--- src/rtl/spi_flash_responder.sv ---
// spi_flash_responder
// SPI mode-0 target that behaves like a small configuration flash. SCK, CSn
// and MOSI are oversampled in the 48 MHz domain. The block decodes the flash
// command set and serves reads and page programs from a byte-wide memory port.
//
// Ports
//   clk_48mhz    sole clock
//   resetn       asynchronous active-low reset
//   spi_sck      SPI clock in (asynchronous, at most clk_48mhz/8)
//   spi_csn      chip select in, active low (asynchronous)
//   spi_mosi     serial data in, MSB first
//   spi_miso     serial data out, MSB first, changes after SCK falls
//   spi_miso_oe  drive enable for spi_miso
//   mem_addr     memory byte address
//   mem_rd_en    one-cycle read strobe; mem_rdata is valid on the next cycle
//   mem_rdata    memory read data
//   mem_wr_en    one-cycle write strobe
//   mem_wdata    write data, valid with mem_wr_en
//   wel          write-enable latch (for LED/debug)
module spi_flash_responder #(
    parameter int          ADDR_W   = 24,
    parameter logic [23:0] JEDEC_ID = 24'hEF4016
) (
    input  logic              clk_48mhz,
    input  logic              resetn,
    input  logic              spi_sck,
    input  logic              spi_csn,
    input  logic              spi_mosi,
    output logic              spi_miso,
    output logic              spi_miso_oe,
    output logic [ADDR_W-1:0] mem_addr,
    output logic              mem_rd_en,
    input  logic [7:0]        mem_rdata,
    output logic              mem_wr_en,
    output logic [7:0]        mem_wdata,
    output logic              wel
);

    typedef enum logic [2:0] {
        IDLE, CMD, ADDR, RESP, DATA_RD, DATA_WR, IGNORE
    } state_t;

    state_t state, state_next;

    logic sck_meta, sck_s, sck_prev;
    logic csn_meta, csn_s;
    logic mosi_meta, mosi_s;

    logic [4:0]  bit_cnt;
    logic [6:0]  rx_shift;
    logic [7:0]  rx_byte;
    logic [22:0] addr_shift;
    logic [23:0] addr_full;
    logic [7:0]  tx_shift;
    logic        miso_reg;
    logic [1:0]  resp_idx;
    logic        is_read;
    logic        wr_armed;
    logic        rd_pending;
    logic [7:0]  status_byte;

    logic sck_rise, sck_fall, byte_done, addr_done;

    // Two-FF synchronizers. sck_prev is the third stage that is used for
    // edge detection. CSn resets high so the bus starts out deselected.
    always_ff @(posedge clk_48mhz or negedge resetn) begin
        if (!resetn) begin
            sck_meta  <= 1'b0;
            sck_s     <= 1'b0;
            sck_prev  <= 1'b0;
            csn_meta  <= 1'b1;
            csn_s     <= 1'b1;
            mosi_meta <= 1'b0;
            mosi_s    <= 1'b0;
        end else begin
            sck_meta  <= spi_sck;
            sck_s     <= sck_meta;
            sck_prev  <= sck_s;
            csn_meta  <= spi_csn;
            csn_s     <= csn_meta;
            mosi_meta <= spi_mosi;
            mosi_s    <= mosi_meta;
        end
    end

    // A deselected bus masks SCK edges, so a CSn rise always beats a
    // coincident edge.
    assign sck_rise    = sck_s & ~sck_prev & ~csn_s;
    assign sck_fall    = ~sck_s & sck_prev & ~csn_s;
    assign rx_byte     = {rx_shift, mosi_s};
    assign addr_full   = {addr_shift, mosi_s};
    assign byte_done   = sck_rise && (bit_cnt == 5'd7);
    assign addr_done   = sck_rise && (bit_cnt == 5'd23) && (state == ADDR);
    assign status_byte = {6'b0, wel, 1'b0};

    always_ff @(posedge clk_48mhz or negedge resetn) begin
        if (!resetn) begin
            state <= IDLE;
        end else begin
            state <= state_next;
        end
    end

    always_comb begin
        state_next = state;
        if (csn_s) begin
            state_next = IDLE;
        end else begin
            case (state)
                IDLE: state_next = CMD;
                CMD: begin
                    if (byte_done) begin
                        case (rx_byte)
                            8'h05, 8'h9F: state_next = RESP;
                            8'h03:        state_next = ADDR;
                            8'h02:        state_next = wel ? ADDR : IGNORE;
                            default:      state_next = IGNORE;
                        endcase
                    end
                end
                ADDR: begin
                    if (addr_done) begin
                        state_next = is_read ? DATA_RD : DATA_WR;
                    end
                end
                default: state_next = state;
            endcase
        end
    end

    always_comb begin
        spi_miso_oe = ((state == RESP) || (state == DATA_RD)) && !csn_s;
        spi_miso    = spi_miso_oe ? miso_reg : 1'b0;
    end

    // The TX byte for the next slot is loaded on the rising edge that
    // completes the current byte. Falls then shift it out MSB first, so the
    // first bit is already on the line when the next byte begins. Read data
    // is loaded two cycles after its strobe, which is well before the next
    // fall because SCK runs no faster than clk/8.
    always_ff @(posedge clk_48mhz or negedge resetn) begin
        if (!resetn) begin
            mem_addr   <= '0;
            mem_rd_en  <= 1'b0;
            mem_wr_en  <= 1'b0;
            mem_wdata  <= 8'h00;
            wel        <= 1'b0;
            bit_cnt    <= 5'd0;
            rx_shift   <= 7'd0;
            addr_shift <= 23'd0;
            tx_shift   <= 8'h00;
            miso_reg   <= 1'b0;
            resp_idx   <= 2'd0;
            is_read    <= 1'b0;
            wr_armed   <= 1'b0;
            rd_pending <= 1'b0;
        end else begin
            mem_rd_en  <= 1'b0;
            mem_wr_en  <= 1'b0;
            rd_pending <= mem_rd_en;

            // Page-program addresses wrap within the 256-byte page.
            if (mem_wr_en) begin
                mem_addr[7:0] <= mem_addr[7:0] + 8'd1;
            end

            if (csn_s) begin
                bit_cnt    <= 5'd0;
                rx_shift   <= 7'd0;
                tx_shift   <= 8'h00;
                miso_reg   <= 1'b0;
                resp_idx   <= 2'd0;
                rd_pending <= 1'b0;
                wr_armed   <= 1'b0;
                if (wr_armed) begin
                    wel <= 1'b0;
                end
            end else begin
                if (state_next != state) begin
                    bit_cnt <= 5'd0;
                end else if (sck_rise) begin
                    bit_cnt <= (byte_done && state != ADDR) ? 5'd0 : bit_cnt + 5'd1;
                end

                if (sck_rise) begin
                    rx_shift <= rx_byte[6:0];
                end

                if (rd_pending) begin
                    tx_shift <= mem_rdata;
                end else if (sck_fall) begin
                    miso_reg <= tx_shift[7];
                    tx_shift <= {tx_shift[6:0], 1'b0};
                end

                case (state)
                    CMD: begin
                        if (byte_done) begin
                            case (rx_byte)
                                8'h06: wel <= 1'b1;
                                8'h04: wel <= 1'b0;
                                8'h05: begin
                                    tx_shift <= status_byte;
                                    resp_idx <= 2'd0;
                                end
                                8'h9F: begin
                                    tx_shift <= JEDEC_ID[23:16];
                                    resp_idx <= 2'd1;
                                end
                                8'h03: is_read <= 1'b1;
                                8'h02: is_read <= 1'b0;
                                default: ;
                            endcase
                        end
                    end
                    ADDR: begin
                        if (sck_rise) begin
                            addr_shift <= addr_full[22:0];
                        end
                        if (addr_done) begin
                            mem_addr  <= addr_full[ADDR_W-1:0];
                            mem_rd_en <= is_read;
                            if (!is_read) begin
                                wr_armed <= 1'b1;
                            end
                        end
                    end
                    // resp_idx 0 means repeating status. Values 1..3 step
                    // through the remaining JEDEC bytes and then repeat 0x00.
                    RESP: begin
                        if (byte_done) begin
                            case (resp_idx)
                                2'd0: tx_shift <= status_byte;
                                2'd1: begin
                                    tx_shift <= JEDEC_ID[15:8];
                                    resp_idx <= 2'd2;
                                end
                                2'd2: begin
                                    tx_shift <= JEDEC_ID[7:0];
                                    resp_idx <= 2'd3;
                                end
                                default: tx_shift <= 8'h00;
                            endcase
                        end
                    end
                    DATA_RD: begin
                        if (byte_done) begin
                            mem_addr  <= mem_addr + ADDR_W'(1);
                            mem_rd_en <= 1'b1;
                        end
                    end
                    DATA_WR: begin
                        if (byte_done) begin
                            mem_wdata <= rx_byte;
                            mem_wr_en <= 1'b1;
                        end
                    end
                    default: ;
                endcase
            end
        end
    end

endmodule

--- config.mk ---
export PLATFORM = ihp-sg13g2
export DESIGN_NAME = spi_flash_responder
export DESIGN_NICKNAME = d
export VERILOG_FILES = /design/src/rtl/spi_flash_responder.sv
export SDC_FILE = /design/constraint.sdc
export NUM_CORES = 1
export LEC_CHECK = 0
export BUFFER_PORTS_ARGS = -buffer_cell sg13g2_buf_1
export CORE_MARGIN = 30
export CORE_UTILIZATION = 51
export CTS_BUF_LIST = sg13g2_buf_8
export CTS_CLUSTER_DIAMETER = 80
export CTS_CLUSTER_SIZE = 8
export DETAILED_ROUTE_END_ITERATION = 8
export PLACE_DENSITY = 0.72
export SLEW_MARGIN = 20
export SYNTH_ARGS = -nofsm -noshare
export SYNTH_HDL_FRONTEND = slang
export SYNTH_SLANG_ARGS = --single-unit
--- constraint.sdc ---
create_clock -name clk_48mhz -period 1.4 [get_ports clk_48mhz]
set_input_delay 0.21 -clock clk_48mhz [delete_from_list [all_inputs] [get_ports clk_48mhz]]
set_output_delay 0.21 -clock clk_48mhz [all_outputs]
set_load 0.01 [all_outputs]
==> results.sh <==
export IMPL_clock_sinks=94
export IMPL_yosysSeqAreaShare=0.533
export IMPL_tightest_slew_ns=0.405
export IMPL_synth_seq_cells=94
export IMPL_p_comb_frac=0.020
export IMPL_pre_cts_slack_ns=0.00248
export IMPL_path_delay_family="simple AND/OR/NAND/NOR gates"
export IMPL_routedWlPerCell_um=27.4
export IMPL_final_util=0.590
export IMPL_crit_buf_inv=1
export IMPL_largest_register_ffs=24
export IMPL_n_tap_cell=0
export IMPL_clk_pin_slew_ns=0.03
export IMPL_dieHeight_um=190
export IMPL_num_fill_cells=897
export IMPL_routed_via_density=6.46
export IMPL_crit_fanout=8
export IMPL_route_detailed_drc=0
export IMPL_grtUsageTotal=0.0607
export IMPL_synth_ff_type="dfrbpq_1"
export IMPL_setup_viol=0
export IMPL_antenna_found_initial=0
export IMPL_cts_root_buffer="buf_8"
export IMPL_wl_metal3_um=7130
export IMPL_relSlewSlack=0.838
export IMPL_grt_overflow_total=0
export IMPL_start_util=0.519
export IMPL_skew_ns=0.00540
export IMPL_crit_path_cell_trace="nand3b_1 > nor4_2 > buf_4 > nand4_1 > and2_1 > a221oi_1"
export IMPL_fin_crit_ns=1.33
export IMPL_worst_ep_required_time_ns=1.48
export IMPL_cts_tree="done"
export IMPL_dieArea_sq_um=36200
export IMPL_drtIter0Drc=233
export IMPL_rsz0062_at_grt="yes"
export IMPL_syn_instance_count=486
export IMPL_fp_row_count=34
export IMPL_status="complete, but fails checks"
export IMPL_port_buffers=49
export IMPL_coreArea_sq_um=16700
export IMPL_ctsHoldBuffers=0
export IMPL_fmax_mhz=749
export IMPL_p_per_area_nw_per_um2=538
export IMPL_p_sw_frac=0.136
export IMPL_synth_warnings=1
export IMPL_synth_area_per_cell_sq_um=17.8
export IMPL_hold_class="input port to register"
export IMPL_wl_metal4_um=583
export IMPL_yosysTopAreaCellShare=0.533
export IMPL_fanout_violations=1
export IMPL_io_pins=50
export IMPL_synth_most_common_cell="dfrbpq_1"
export IMPL_fin_crit_sh=0.953
export IMPL_netlist_cell_type_count=31
export IMPL_synthTopCellsByArea="dfrbpq_1 53%, mux2_1 9.5%, a21oi_1 4.0%, nand2_1 3.8%, o21ai_1 3.6%"
export IMPL_synth_common_cells="94 x dfrbpq_1, 45 x mux2_1, 45 x nand2_1"
export IMPL_dpl_cell_count=569
export IMPL_place_gp_congestion=0.487
export IMPL_dr_pass1_iters=4
export IMPL_clk_latency_ns=0.23
export IMPL_antenna_cells=0
export IMPL_layout_setup_ws_ns=0.0654
export IMPL_slowest_delay_ns=0.20
export IMPL_syn_nets=499
export IMPL_grt_pass1_vias=3891
export IMPL_synth_area_leader_cell="dfrbpq_1"
export IMPL_nets=612
export IMPL_maxCapViolations=0
export IMPL_end_kind="register"
export IMPL_cts_buffers=17
export IMPL_start_kind="register"
export IMPL_grt_max_degree=17
export IMPL_design_area_sq_um=9820
export IMPL_ir_worst_vdd_v=0.00485
export IMPL_crit_slowest_cell="nand4_1"
export IMPL_place_area_sq_um=9270
export IMPL_vias=3871
export IMPL_syn_cell_area_sq_um=8640
export IMPL_report_final_slew_viol_count=0
export IMPL_dp_hpwl_um=12500
export IMPL_drive_gt1_frac=0.0885
export IMPL_cts_buffer_depth=2
export IMPL_switchingPower_uw=720
export IMPL_hold_slack_ns=0.0634
export IMPL_cellLeakagePower_nw=475
export IMPL_routed_wl_um=16400
export IMPL_final_cell_count_no_fill=599
export IMPL_area_growth_pct=13.7
export IMPL_finalHoldViolCount=0
export IMPL_p_clk_frac=0.290
export IMPL_antenna_left=0
export IMPL_violations="fanout limit"
export IMPL_grt_pass1_wl_um=25400
export IMPL_worstPathArrival_ns=1.42
export IMPL_internal_power_mw=4.56
export IMPL_worstSetupPathType="register to register"
export IMPL_power_frac_seq=0.690
export IMPL_dieWidth_um=190
export IMPL_cts_htree_levels=4
export IMPL_top_regs="mem_addr (24), addr_shift (23)"
export IMPL_wl_metal2_um=8710
export IMPL_largest_register="mem_addr"
-- final cells by class --
| type | count | area [sq um] | share of cell area |
|---|---|---|---|
| Clock buffer | 17 | 401 | 0.0408 |
| Timing Repair Buffer | 128 | 1040 | 0.106 |
| Clock inverter | 2 | 10.9 | 0.00111 |
| Sequential cell | 94 | 4610 | 0.469 |
| Inverter | 27 | 147 | 0.0150 |
| Multi-Input combinational cell | 331 | 3620 | 0.368 |
-- metrics by stage --
stage                     setup TNS, ns  total power [mW]
after global routing            -0.0357              5.40
after CTS                             0              5.30
final                                 0              5.28
after floorplan                       0              3.72
after global placement                0              3.78
after detailed placement              0              3.78
-- repair_timing --
action	in CTS	in global routing
setup buffers	1	10
gates resized for setup	3	10
pin swaps	0	5
setup endpoints to repair	4	37
-- worst paths after layout --
| path | endpoint | from | cells past startpoint | slack [ns] |
|---|---|---|---|---|
| worst max-delay path | resp_idx[0]$_DFFE_PN0P_ | sck_prev$_DFF_PN0_ | 6 | 0.07 |
| worst min-delay path | sck_meta$_DFF_PN0_ | spi_sck | 1 | 0.06 |
| worst max register to register | resp_idx[0]$_DFFE_PN0P_ | sck_prev$_DFF_PN0_ | 6 | 0.07 |
| worst min register to register | mosi_s$_DFF_PN0_ | mosi_meta$_DFF_PN0_ | 0 | 0.19 |
| max in group asynchronous | addr_shift[18]$_DFFE_PN0P_ | resetn | 3 | 0.69 |
| min in group asynchronous | rx_shift[3]$_DFFE_PN0P_ | resetn | 1 | 0.32 |
-- kinds of logic after synthesis --
family | synth area share
muxes | 0.0945
AOI/OAI and AO/OA | 0.0966
and+or+nand+nor | 0.211
DFF | 0.533
buffers and inverters | 0.0517
xor gates and xnor gates | 0.0134
-- layout by cell type (no fill, tap or decap), drive strengths merged --
master and count:
a22oi 9, nor2 12, xor2 3, nand3 31, nand2 46, and2 19
a221oi 4, dfrbpq 94, xnor2 5, mux2 45, or4 10, a21o 2
nor2b 4, nand2b 14, or2 3, nand4 11, buf 145, nand3b 10
o21ai 34, nor3 11, inv 29, and4 4, nor4 7, and3 3
a21oi 38, or3 6
-- per-layer routing --
metal	vias to the layer above	part of all wire	track usage
Metal1	2009	-	-
Metal2	1759	0.53	0.156
Metal3	103	0.43	0.0935
Metal4	0	0.036	0.000492
Metal5	-	0	0
-- worst reg2reg max path, stage by stage (launching register included) --
cell	delay, ns
dfrbpq_2	0.18
nand3b_1	0.16
nor4_2	0.19
buf_4	0.16
nand4_1	0.20
and2_1	0.15
a221oi_1	0.14
-- power groups by stage --
stage,clock network (mW),logic (mW),registers (mW)
floorplan,0,0.0393,3.68
global placement,0,0.101,3.68
detailed placement,0,0.103,3.68
CTS,1.55,0.104,3.64
global route,1.64,0.117,3.64
finish,1.53,0.105,3.65
No activity file was read; power rests on OpenSTA's default activity.
